==> config.mk <==
export PLATFORM = asap7
export DESIGN_NAME = mealy_seq_detector
export DESIGN_NICKNAME = d
export VERILOG_FILES = /design/src/rtl/seqdet_pkg.sv /design/src/rtl/sat_counter.sv /design/src/rtl/mealy_seq_detector.sv
export SDC_FILE = /design/constraint.sdc
export NUM_CORES = 1
export LEC_CHECK = 0
export BUFFER_PORTS_ARGS = -buffer_cell BUFx3_ASAP7_75t_R
export CAP_MARGIN = 40
export CORE_MARGIN = 1
export CORE_UTILIZATION = 50
export CORNER = BC
export DETAILED_ROUTE_END_ITERATION = 16
export GPL_ROUTABILITY_DRIVEN = 0
export PLACE_DENSITY = 0.77
export SLEW_MARGIN = 0
export SYNTH_ARGS = -nofsm -noshare
export SYNTH_HDL_FRONTEND = slang
export SYNTH_SLANG_ARGS = --single-unit
==> constraint.sdc <==
# times in ps, capacitances in fF
create_clock -name clk -period 260 [get_ports clk]
set_clock_uncertainty 15 [all_clocks]
set_input_delay 52 -clock clk [delete_from_list [all_inputs] [get_ports clk]]
set_output_delay 52 -clock clk [all_outputs]
set_load 2 [all_outputs]
==> src/rtl/seqdet_pkg.sv <==
// Shared helpers for serial pattern detectors: state-width sizing and the
// KMP-style next-state construction evaluated at elaboration time.
package seqdet_pkg;

  localparam int SEQDET_MAX_LEN = 32;

  function automatic int seqdet_sw(int len);
    return (len < 2) ? 1 : $clog2(len);
  endfunction

  // Longest prefix of pattern that is a proper suffix of (first s pattern bits, b).
  function automatic int seqdet_ns(logic [31:0] pattern, int len, int s, logic b);
    int   best;
    int   pos;
    logic cur;
    bit   ok;
    best = 0;
    for (int k = 1; k < len; k++) begin
      if (k <= s + 1) begin
        ok = 1'b1;
        for (int j = 0; j < k; j++) begin
          pos = s + 1 - k + j;
          cur = (pos == s) ? b : pattern[5'(len - 1 - pos)];
          if (cur != pattern[5'(len - 1 - j)]) ok = 1'b0;
        end
        if (ok) best = k;
      end
    end
    return best;
  endfunction

  function automatic int seqdet_border(logic [31:0] pattern, int len);
    return seqdet_ns(pattern, len, len - 1, pattern[0]);
  endfunction

endpackage

==> src/rtl/sat_counter.sv <==
// Saturating event counter with sticky saturation flag; a clear in the same
// cycle as an increment yields a count of one.
module sat_counter #(
  parameter int W = 8
) (
  input  logic         clk,
  input  logic         rst_n,
  input  logic         inc,
  input  logic         clr,
  output logic [W-1:0] cnt,
  output logic         sat
);

  logic [W-1:0] cnt_q, cnt_d;
  logic         sat_q, sat_d;

  always_comb begin
    cnt_d = clr ? '0 : cnt_q;
    sat_d = clr ? 1'b0 : sat_q;
    if (inc && (cnt_d != '1)) begin
      cnt_d = cnt_d + W'(1);
    end
    if (cnt_d == '1) begin
      sat_d = 1'b1;
    end
  end

  always_ff @(posedge clk) begin
    if (!rst_n) begin
      cnt_q <= '0;
      sat_q <= 1'b0;
    end else begin
      cnt_q <= cnt_d;
      sat_q <= sat_d;
    end
  end

  assign cnt = cnt_q;
  assign sat = sat_q;

endmodule

==> src/rtl/mealy_seq_detector.sv <==
// Parametrised Mealy detector for a LEN-bit serial pattern with optional
// overlap, a registered match copy and a saturating match counter.
module mealy_seq_detector
  import seqdet_pkg::*;
#(
  parameter int             LEN     = 4,
  parameter logic [LEN-1:0] PATTERN = 4'b1011,
  parameter bit             OVERLAP = 1'b1,
  parameter int             CNT_W   = 8,
  localparam int            SW      = seqdet_sw(LEN)
) (
  input  logic             clk,
  input  logic             rst_n,
  input  logic             en,
  input  logic             din,
  input  logic             clr_cnt,
  output logic             match,
  output logic             match_r,
  output logic [SW-1:0]    state,
  output logic [CNT_W-1:0] match_cnt,
  output logic             cnt_sat
);

  localparam int            NS_DEPTH = 1 << SW;
  localparam int            BORDER   = seqdet_border(32'(PATTERN), LEN);
  localparam int            FULL_NS  = OVERLAP ? BORDER : 0;
  localparam logic [SW-1:0] LAST     = SW'(LEN - 1);

  if (LEN < 2 || LEN > SEQDET_MAX_LEN) begin : g_bad_len
    $error("mealy_seq_detector: LEN must be in 2..32");
  end
  if (CNT_W < 1) begin : g_bad_cnt_w
    $error("mealy_seq_detector: CNT_W must be at least 1");
  end

  logic [SW-1:0] ns0_tab [NS_DEPTH];
  logic [SW-1:0] ns1_tab [NS_DEPTH];

  // Unreachable encodings map to state 0 so a corrupted state self-recovers.
  for (genvar gi = 0; gi < NS_DEPTH; gi++) begin : g_ns
    if (gi < LEN) begin : g_live
      localparam logic EXP_B = PATTERN[LEN-1-gi];
      localparam bit   IS_LAST = (gi == LEN - 1);
      localparam int   NS0 = (IS_LAST && !EXP_B) ? FULL_NS
                                                 : seqdet_ns(32'(PATTERN), LEN, gi, 1'b0);
      localparam int   NS1 = (IS_LAST && EXP_B) ? FULL_NS
                                                : seqdet_ns(32'(PATTERN), LEN, gi, 1'b1);
      assign ns0_tab[gi] = SW'(NS0);
      assign ns1_tab[gi] = SW'(NS1);
    end else begin : g_dead
      assign ns0_tab[gi] = '0;
      assign ns1_tab[gi] = '0;
    end
  end

  logic [SW-1:0] state_q, state_d;
  logic          match_r_q;
  logic          state_ok;

  assign state_ok = (state_q <= LAST);

  always_comb begin
    state_d = state_q;
    match   = 1'b0;
    if (!state_ok) begin
      state_d = '0;
    end else if (en) begin
      state_d = din ? ns1_tab[state_q] : ns0_tab[state_q];
      match   = rst_n && (state_q == LAST) && (din == PATTERN[0]);
    end
  end

  always_ff @(posedge clk) begin
    if (!rst_n) begin
      state_q   <= '0;
      match_r_q <= 1'b0;
    end else begin
      state_q   <= state_d;
      match_r_q <= match;
    end
  end

  assign state   = state_q;
  assign match_r = match_r_q;

  sat_counter #(
    .W(CNT_W)
  ) u_cnt (
    .clk  (clk),
    .rst_n(rst_n),
    .inc  (match),
    .clr  (clr_cnt),
    .cnt  (match_cnt),
    .sat  (cnt_sat)
  );

endmodule

=== Word-level counts from Yosys, hierarchy flattened ===
Index checks and enable logic that the tools add are counted.

* Equal/unequal tests: 3
* Divide/modulo/power cells: 0
* Multiply operators: 0
* Add/subtract/negate cells: 1
* Bitwise logic cells: 1
* Reduce and logical (&&, ||, !) cells: 4
* Order comparisons: 1
* Shifts and indexed selects: 0
* Mux-type cells: 12

{| class="wikitable"
|+ Operators with widths
! kind !! count
|-
| two-way mux 8 bit || 2
|-
| two-way mux 2 bit || 5
|-
| adder 8 x 1 -> 8 bit, second input constant || 1
|-
| binary-select mux 2 bit (select 2 bit) || 2
|-
| equality test 8 bit, second input constant || 1
|-
| inequality test 8 bit, second input constant || 1
|-
| greater-or-equal comparator 3 bit, second input constant || 1
|-
| logical AND 1 bit || 3
|-
| two-way mux 1 bit || 3
|-
| inverter 2 -> 3 bit || 1
|-
| equality test 2 bit, second input constant || 1
|-
| nonzero test 2 bit || 1
|}

* Output and inout port bits: 13
* Input port bits: 5
* Memories kept: 0
* RAM bits: 0
* Register bits: 12
* Memory bits (read-only): 0
* Bits in latches: 0
* Logic and storage cells: 26

=== Depth between registers and ports, before layout ===
Gate-level depths: netlist (run 1).

* Word-level depth: 8
* Mapped depth: 7
* Gate-level depth less buffers: 7

=== Hierarchy ===
Synthesis (run 1) repeated with hierarchy kept, for this count alone.

* Cell total of the unflattened synthesis: 81
* Area, all modules: 9.783 µm²

{| class="wikitable"
|+ By module, submodules not included
! module !! area an instance (µm²) !! times used !! cells each !! seq. area each (µm²)
|-
| sat_counter || 7.829 || 1 || 67 || 2.624
|-
| mealy_seq_detector || 1.954 || 1 || 14 || 0.875
|}

=== Worst setup path before layout (run 1) ===
OpenSTA, ideal clock, no wires.

* Path kind: input -> register
* Start point: input clr_cnt
* End point: register u_cnt.sat_q (netlist: u_cnt.sat)
* Path slack: 20.0 ps
* Required time: 230.1 ps
* Buffers on the path: 1
* Setup time: 14.9 ps
* Stages: 7
* Arrival time: 210.0 ps
* Path through: BUFx6f > OR5x1 > OR3x1 > AND3x2 > XNOR2x1 > OR5x1 > OAI21x1

* Word-level cells in the longest chain between the ends: 6
* Elaborated cells between the ends (all ways): 8
* Those cells by class: add/sub: 1; eq/ne: 2; mux: 3; reduce/logical: 2

{| class="wikitable"
|+ Ends and longest elaborated chain
! item !! line !! source
|-
| start, declared || mealy_seq_detector.sv:16 || <nowiki>input logic clr_cnt,</nowiki>
|-
| parallel branches: the longest is 6 deep, another holds adder 8 x 1 -> 8 bit || -- ||
|-
| end signal, assigned || sat_counter.sv:34 || <nowiki>sat_q <= sat_d;</nowiki>
|-
| end, declared || sat_counter.sv:15 || <nowiki>logic sat_q, sat_d;</nowiki>
|}

Parallel ways; which one is timed is not known.
A chain may end at the register's enable or synchronous reset.

=== Worst setup path after layout (run 1) ===
* Start point: register state_q[0] (netlist: state[0])
* End point: output match

* Word-level cells in the longest chain between the ends: 4

{| class="wikitable"
|+ Ends and longest elaborated chain
! item !! line !! source
|-
| start, declared || mealy_seq_detector.sv:56 || <nowiki>logic [SW-1:0] state_q, state_d;</nowiki>
|-
| start signal, assigned || mealy_seq_detector.sv:78 || <nowiki>state_q <= state_d;</nowiki>
|-
| equality test 2 bit || mealy_seq_detector.sv:69 || <nowiki>match = rst_n && (state_q == LAST) && (din == PATTERN[0]);</nowiki>
|-
| logical AND 1 bit (2 in series) || mealy_seq_detector.sv:69 ||
|-
| two-way mux 1 bit || mealy_seq_detector.sv:67 || <nowiki>end else if (en) begin</nowiki>
|-
| end, declared || mealy_seq_detector.sv:17 || <nowiki>output logic match,</nowiki>
|}

Every way passes these cells.

==> results of run 1 <==
[where the power goes]
group          internal, mW  switching [mW]
sequential           0.0700        0.000646
clock                0.0247          0.0238
combinational       0.00406         0.00540
[layer usage]
layer / routed length, µm / share of wire [%]
M3: 89 / 49
M6: 0 / 0
M7: 0 / 0
M4: 19 / 10
M5: 8 / 4.4
M2: 66 / 36
[synthesized netlist by cell type (all sizes together)]
master and count:
AND2 1, AND3 4, AND4 2, AO21 1, AO32 1, AOI21 3
BUF 1, DFFHQN 12, INV 19, NAND2 5, NOR2 7, NOR3 1
OA21 1, OA211 1, OA22 1, OAI21 2, OR2 2, OR3 9
OR4 1, OR5 3, XNOR2 4
[layout by cell type, fill, tap and decap left out]
cell / netlist / layout
AND2x2: 1 / 1
AND3x1: 3 / 3
AND3x2: 1 / 1
AND4x1: 1 / 1
AND4x2: 1 / 1
AO21x1: 1 / 1
AO32x1: 1 / 1
AOI21x1: 3 / 3
BUFx2: 0 / 3
BUFx3: 0 / 19
BUFx4f: 0 / 1
DFFHQNx1: 12 / 12
INVx1: 17 / 17
INVx5: 2 / 2
NAND2x1: 5 / 5
NOR2x1: 7 / 7
NOR3x1: 1 / 1
OA211x2: 1 / 1
OA21x2: 1 / 1
OA22x2: 1 / 1
OAI21x1: 2 / 2
OR2x2: 1 / 1
OR2x4: 1 / 1
OR3x1: 5 / 5
OR3x2: 1 / 1
OR3x4: 3 / 3
OR4x2: 1 / 1
OR5x1: 2 / 2
OR5x2: 1 / 1
XNOR2x1: 2 / 2
XNOR2x2: 2 / 2
[metrics by stage]
stage	instances	power, mW	setup WS, ps	hold WS (ps)
6_report	135	0.129	34.4	21.0
2_1_floorplan	81	0.0785	20.0	29.9
4_1_cts	135	0.129	34.7	20.7
5_1_grt	135	0.131	29.9	20.2
3_3_place_gp	131	0.0826	13.8	31.5
3_5_place_dp	131	0.0826	11.7	31.4
[worst max-delay path, stage by stage, from the launching register on]
cell and delay [ps]:
DFFHQNx1 46, OR5x2 53, INVx5 13, BUFx3 15
[state kept, by name, summed over array words and instances, names as in the netlist]
register,count
u_cnt.cnt,8
state,2
match_r,1
u_cnt.sat,1
[cells by family after synthesis]
family | Yosys count
and+or+nand+nor | 35
xor gates and xnor gates | 4
DFF | 12
buffers and inverters | 20
AOI/OAI and AO/OA | 10
[layout make-up]
class,instances,area [µm²]
clock buffers,4,0.335
fillers,112,6.20
inverters,19,0.948
multi-input cells,49,5.32
flip-flops and latches,12,3.50
well taps,32,0.933
repair buffers,19,1.66
[worst paths after layout]
kind | start | end | cells after the start
setup reg to reg | u_cnt.cnt[0]$_SDFF_PN0_ | u_cnt.sat$_SDFFE_PN0P_ | 6
hold reg to reg | u_cnt.sat$_SDFFE_PN0P_ | u_cnt.sat$_SDFFE_PN0P_ | 2
setup / recovery | state[0]$_SDFFE_PN0P_ | match | 3
hold / removal | rst_n | u_cnt.cnt[1]$_SDFF_PN0_ | 2
==> results_dict.tcl, run 1 <==
set metrics [dict create \
    yosys.area.top_type "DFFHQNx1" \
    synth_top_area_share_pct 35.3 \
    setup_viol 0 \
    grtUsagem3_pct 11.9 \
    hold_class "input pin to flop" \
    ctsResizeCount 0 \
    cp.arrival_ps 159 \
    start_util_pct 52.5 \
    row_count 16 \
    final_area_um2 12.7 \
    clock_path_buffers 2 \
    grt_busiest_layer "M3" \
    gr-total-overflow 0 \
    design.die.area_um2 41.6 \
    synthCells 81 \
    grt_max_degree 9 \
    placed_area_um2 12.4 \
    ys_types 29 \
    cellPowerDensity_nw_per_um2 10100 \
    yosys.area_share.simple_pct 35.3 \
    vias 756 \
    synth_compound_area_share_pct 11.6 \
    die_w_um 6.45 \
    drt-pass1-iter-count 2 \
    irDropWorstVdd_mv 2.95 \
    endpoint_kind "output pin" \
    status "completed" \
    rsz0062_at_grt "no" \
    period_share_pct 86.8 \
    leakagePower_nw 8.54 \
    synthAdderAreaFrac_pct 0 \
    dpl.hpwl_um 152 \
    drc 0 \
    pin_count 18 \
    grt_pass1_vias 766 \
    reg2reg_slack_ps 37 \
    clk_latency_ps 30 \
    finalCriticalPeriod_ps 226 \
    tightest_slew_ps 38.9 \
    cts_tree "done" \
    diodes 0 \
    finalHoldViolations 0 \
    fin_tns_setup_ps 0 \
    core_um2 18.9 \
    nets 109 \
    wire_per_inst_um 1.36 \
    critPathRequiredTime_ps 193 \
    max_freq_ghz 4.43 \
    grt_util_m2_pct 10.8 \
    grt_util_m4_pct 2.83 \
    max_cap_violations 0 \
    relSlewSlack_pct 87.8 \
    ys_seq_elements 12 \
    numClockSinks 12 \
    cts-root-buf "BUFx2" \
    start_kind "flop" \
    htreeDepth 1 \
    cp_max_fo 7 \
    vias_per_cell 5.60 \
    synth-xor-area-share_pct 6.76 \
    synthesis.nets 86 \
    wl_um 183 \
    post-cts-setup-buffer-count 0 \
    cts_buffers 3 \
    final_util_pct 67.2 \
    avgSynthCellArea_um2 0.122 \
    synth_comb_area_leader "simple AND/OR/NAND/NOR gates" \
    dieHeight_um 6.45 \
    grt_pass1_wl_um 302 \
    cts_hold_buf 0 \
    final_layout_size_suffix_gt1_share_pct 39.8 \
    yosys_warnings 1 \
    ys_seq_area_share_pct 35.3 \
    slew_violations 0 \
    ys_top_cells_by_area "DFFHQNx1, INVx1, NOR2x1, NAND2x1, OR3x1" \
    drt_iter0_markers 10 \
    syn_area_um2 9.91 \
    numPortBuffers 17 \
    final_antenna_net_count 0 \
    crit_type "flop to output pin" \
    track_usage_pct 5.80 \
    path_clk_slew_ps 17 \
    syn_to_final_growth_pct 28.1 \
]
No activity file was read; power rests on OpenSTA's default activity.
==> run 2, diff against run 1 <==
==> constraint.sdc (replaced) <==
# times in ps, capacitances in fF
create_clock -name clk -period 250 [get_ports clk]
set_clock_uncertainty 15 [all_clocks]
set_input_delay 50 -clock clk [delete_from_list [all_inputs] [get_ports clk]]
set_output_delay 50 -clock clk [all_outputs]
set_load 2 [all_outputs]
==> run 2 against run 1 <==
Worst setup slack got worse by 6.3 ps. Core utilization rose by 0.77 points. Non-clock buffer count rose by 3. Sequential share of layout area fell by 0.31 points. Power fell by 4.9%. Highest routed layer unchanged.
==> results_dict.tcl, run 2 (same netlist as run 1, synthesis figures left out) <==
set metrics [dict create \
    reg2reg_to "u_cnt.sat$_SDFFE_PN0P_" \
    drc 0 \
    holdPathStages 2 \
    largest_reg_flops 8 \
    rr_worst_depth 6 \
    vias_per_cell 5.38 \
    fillCellCount 104 \
    grt_pass1_vias 757 \
    drt-m2-wl_um 68 \
    path_clk_slew_ps 15 \
    irDropWorstVdd_mv 3.23 \
    cp_max_fo 7 \
    drt_iter0_markers 3 \
    power_frac_seq_pct 60.2 \
    p_comb_share_pct 8.4 \
    numClockSinks 12 \
    critPathRequiredTime_ps 185 \
    row_count 16 \
    wl_m3_um 84 \
    swShare_pct 23.3 \
    drt-pass1-iter-count 2 \
    numPortBuffers 17 \
    holdWs_ps 19.7 \
    slew_violations 0 \
    rsz0062_at_grt "no" \
    pin_count 18 \
    start_kind "flop" \
    status "completed" \
    leakagePower_nw 8.83 \
    critPathLaunch "state[0]$_SDFFE_PN0P_" \
    p_switching_uw 28.5 \
    cp_slowest_cell "OR5x2" \
    start_util_pct 52.5 \
    relSlewSlack_pct 88.7 \
    final_antenna_net_count 0 \
    clockPowerShare_pct 31.4 \
    design.die.area_um2 41.6 \
    tightest_slew_ps 36.1 \
    wl_m4_um 19 \
    crit_type "flop to output pin" \
    diodes 0 \
    dieHeight_um 6.45 \
    core_um2 18.9 \
    reg2reg_slack_ps 31 \
    wire_per_inst_um 1.32 \
    intPower_uw 93.8 \
    worstPathCellList "OR5x2 > INVx5 > BUFx3" \
    fin_tns_setup_ps 0 \
    vias 737 \
    final_cell_mix "BUFx3, INVx1, DFFHQNx1" \
    crit_end "match" \
    cp.arrival_ps 157 \
    max_cap_violations 0 \
    syn_to_final_growth_pct 29.6 \
    hold_class "input pin to flop" \
    cts_buffers 3 \
    min-delay-start "rst_n" \
    ctsResizeCount 0 \
    track_usage_pct 5.78 \
    slowest_delay_ps 53 \
    final_layout_size_suffix_gt1_share_pct 41.0 \
    max_freq_ghz 4.51 \
    cellPowerDensity_nw_per_um2 9520 \
    die_w_um 6.45 \
    endpoint_kind "output pin" \
    htreeDepth 1 \
    grt_max_degree 8 \
    clock_path_buffers 2 \
    cts-root-buf "BUFx2" \
    finalCriticalPeriod_ps 222 \
    r2r-start "u_cnt.cnt[5]$_SDFF_PN0_" \
    nets 112 \
    gr-total-overflow 0 \
    wl_um 181 \
    cts_tree "done" \
    post-cts-setup-buffer-count 0 \
    grt_pass1_wl_um 304 \
    dpl.hpwl_um 152 \
    clk_latency_ps 29 \
    setup_viol 0 \
    final_common_cell "BUFx3" \
    period_share_pct 88.8 \
    cts_hold_buf 0 \
    finalHoldViolations 0 \
]
[run 2: cell count changes in the layout (fill, tap and decap cells not counted), sizes merged]
cell  change
BUF       +2
[run 2: how the worst min path moves through the flow]
stage | endpoint | slack [ps]
floorplan | u_cnt.sat$_SDFFE_PN0P_ | 30
global placement | u_cnt.sat$_SDFFE_PN0P_ | 31
detailed placement | u_cnt.sat$_SDFFE_PN0P_ | 31
CTS | u_cnt.cnt[4]$_SDFF_PN0_ | 20
global route | u_cnt.cnt[2]$_SDFF_PN0_ | 19
finish | u_cnt.cnt[2]$_SDFF_PN0_ | 20
[run 2: area by class of cell]
class                           count  area [µm²]  share of cell area, %
Multi-Input combinational cell     49        5.32                   41.4
Timing Repair Buffer               22        1.92                   15.0
Tap cell                           32       0.933                   7.26
Clock buffer                        3       0.219                   1.70
Inverter                           19       0.948                   7.38
Sequential cell                    12        3.50                   27.2
[run 2: routing by layer]
metal	share of wire, %	vias to the layer above	global-route usage, %
M5	3.9	0	2.59
M1	-	311	-
M2	38	374	12.1
M6	0	0	0
M3	46	40	10.7
M4	10	12	3.13
M7	0	-	0
[run 2: power groups by stage]
| stage | clock network [mW] | registers [mW] | logic, mW |
|---|---|---|---|
| 4_1_cts | 0.0385 | 0.0736 | 0.0104 |
| 6_report | 0.0384 | 0.0736 | 0.0103 |
| 3_5_place_dp | 0 | 0.0761 | 0.0104 |
| 3_3_place_gp | 0 | 0.0761 | 0.0103 |
| 2_1_floorplan | 0 | 0.0760 | 0.00557 |
| 5_1_grt | 0.0413 | 0.0736 | 0.0108 |
[run 2: critical path: cells and delay by family (launching register included)]
family	cells	cell delay, ps
flip-flops	1	46
AND/OR/NAND/NOR	1	53
buffers and inverters	2	28
[run 2: metrics by stage]
stage / power (mW) / instance area (µm²) / setup WS [ps] / cells / utilization, %
6_report: 0.122 / 12.8 / 28.1 / 137 / 68.0
5_1_grt: 0.126 / 12.8 / 23.4 / 137 / 68.0
4_1_cts: 0.123 / 12.8 / 28.2 / 137 / 68.0
3_5_place_dp: 0.0865 / 12.6 / 6.93 / 134 / 66.8
3_3_place_gp: 0.0864 / 12.6 / 8.19 / 134 / 66.8
2_1_floorplan: 0.0816 / 9.91 / 12.0 / 81 / -
==> run 3, diff against run 2 <==
--- a/config.mk
+++ b/config.mk
@@ -7,12 +7,14 @@
 export LEC_CHECK = 0
 export BUFFER_PORTS_ARGS = -buffer_cell BUFx3_ASAP7_75t_R
 export CAP_MARGIN = 40
+export CORE_ASPECT_RATIO = 0.8
 export CORE_MARGIN = 1
-export CORE_UTILIZATION = 50
+export CORE_UTILIZATION = 35
 export CORNER = BC
 export DETAILED_ROUTE_END_ITERATION = 16
 export GPL_ROUTABILITY_DRIVEN = 0
-export PLACE_DENSITY = 0.77
+export GPL_TIMING_DRIVEN = 0
+export PLACE_DENSITY = 0.58
 export SLEW_MARGIN = 0
 export SYNTH_ARGS = -nofsm -noshare
 export SYNTH_HDL_FRONTEND = slang
==> run 3 against run 2 <==
Core utilization is 22 points lower. Clock power up 4%. Count of clock-buffer cells in the layout did not move. Critical path type is now flop to flop. Largest power group unchanged.
==> results_dict.tcl, run 3 (same netlist as run 1, synthesis figures left out) <==
set metrics [dict create \
    multiInputGateArea_um2 5.32 \
    wl_um 177 \
    grt_pass1_wl_um 298 \
    dieHeight_um 6.76 \
    slew_violations 0 \
    drt-pass1-iter-count 2 \
    nets 107 \
    final_antenna_net_count 0 \
    cp_max_fo 5 \
    leakagePower_nw 8.29 \
    syn_to_final_growth_pct 26.3 \
    grt_max_degree 11 \
    track_usage_pct 4.64 \
    final_layout_size_suffix_gt1_share_pct 38.0 \
    max_freq_ghz 4.41 \
    relSlewSlack_pct 87.8 \
    start_kind "flop" \
    rsz0062_at_grt "no" \
    final_cell_mix "INVx1, BUFx3, DFFHQNx1" \
    start_util_pct 36.7 \
    fillCellCount 152 \
    wire_per_inst_um 1.32 \
    cts_hold_buf 0 \
    ctsResizeCount 0 \
    clk_latency_ps 30 \
    post-cts-setup-buffer-count 0 \
    final_area_um2 12.5 \
    diodes 0 \
    design.die.area_um2 53.7 \
    critPathRequiredTime_ps 257 \
    core_um2 27.0 \
    vias 698 \
    max_cap_violations 0 \
    die_w_um 7.95 \
    cp.arrival_ps 233 \
    path_clk_slew_ps 17 \
    drt-m2-wl_um 71 \
    pin_count 18 \
    hold_class "input pin to flop" \
    cellPowerDensity_nw_per_um2 9850 \
    drt_iter0_markers 22 \
    vias_per_cell 5.21 \
    htreeDepth 1 \
    finalHoldViolations 0 \
    endpoint_kind "flop" \
    largest_reg_flops 8 \
    status "completed" \
    period_share_pct 90.7 \
    wl_m3_um 74 \
    irDropWorstVdd_mv 5.68 \
    finalCriticalPeriod_ps 227 \
    final_common_cell "INVx1" \
    placedCellCount 131 \
    drc 0 \
    dpl.hpwl_um 143 \
    fin_cells 134 \
    grt_pass1_vias 687 \
    row_count 17 \
    cts-root-buf "BUFx2" \
    register_area_um2 3.50 \
    setup_viol 0 \
    numPortBuffers 16 \
    clock_path_buffers 2 \
    crit_type "flop to flop" \
    reg2reg_slack_ps 23 \
    placed_area_um2 12.3 \
    tightest_slew_ps 38.9 \
    gr-total-overflow 0 \
    wl_m4_um 23 \
    cts_tree "done" \
    numClockSinks 12 \
    cts_buffers 3 \
]
-- run 3: changes by cell type in the layout (fill, tap and decap cells not counted), sizes merged --
cell / delta
BUF: -5
-- run 3: per-layer routing --
layer  GRT usage (%)  vias up  share of wire (%)
M7                 0        -                  0
M6                 0        0                  0
M5              1.27        0                4.5
M4              4.11       11                 13
M3              8.00       42                 42
M2              9.58      343                 40
M1                 -      302                  -
-- run 3: worst max-delay path: stages (launching register included) --
cell      delay [ps]
DFFHQNx1          51
OR4x2             41
OR3x1             29
AND3x2            19
XNOR2x1           16
OR5x1             36
OAI21x1           10
-- run 3: final cells by class --
type | count | area share (%)
Clock buffer | 3 | 1.75
Multi-Input combinational cell | 49 | 42.5
Sequential cell | 12 | 27.9
Buffer | 1 | 1.16
Tap cell | 34 | 7.92
Inverter | 19 | 7.57
Timing Repair Buffer | 16 | 11.2
-- run 3: worst paths after layout --
check | cells after the start | start | to
max | 6 | u_cnt.cnt[0]$_SDFF_PN0_ | u_cnt.sat$_SDFFE_PN0P_
min | 2 | rst_n | u_cnt.cnt[2]$_SDFF_PN0_
max reg2reg | 6 | u_cnt.cnt[0]$_SDFF_PN0_ | u_cnt.sat$_SDFFE_PN0P_
min reg2reg | 2 | u_cnt.sat$_SDFFE_PN0P_ | u_cnt.sat$_SDFFE_PN0P_
-- run 3: per-stage QoR --
| stage | util, % | hold WS [ps] | power [mW] | TNS (ps) | setup slack (ps) |
|---|---|---|---|---|---|
| final | 46.4 | 18.7 | 0.123 | 0 | 23.2 |
| after global routing | 46.4 | 18.0 | 0.127 | 0 | 19.0 |
| after CTS | 46.4 | 19.1 | 0.124 | 0 | 24.0 |
| after detailed placement | 45.5 | 31.3 | 0.0859 | -0.0989 | -0.0989 |
| after global placement | 45.5 | 31.3 | 0.0858 | 0 | 0.356 |
| after floorplan | - | 29.9 | 0.0816 | 0 | 12.0 |
-- run 3: power breakdown --
part           total [mW]  leakage, nW  switching [mW]  internal (mW)
clock              0.0401        0.130          0.0238         0.0163
sequential         0.0735         1.98        0.000656         0.0729
combinational     0.00972         6.19         0.00554        0.00417
total               0.123         8.29          0.0300         0.0933
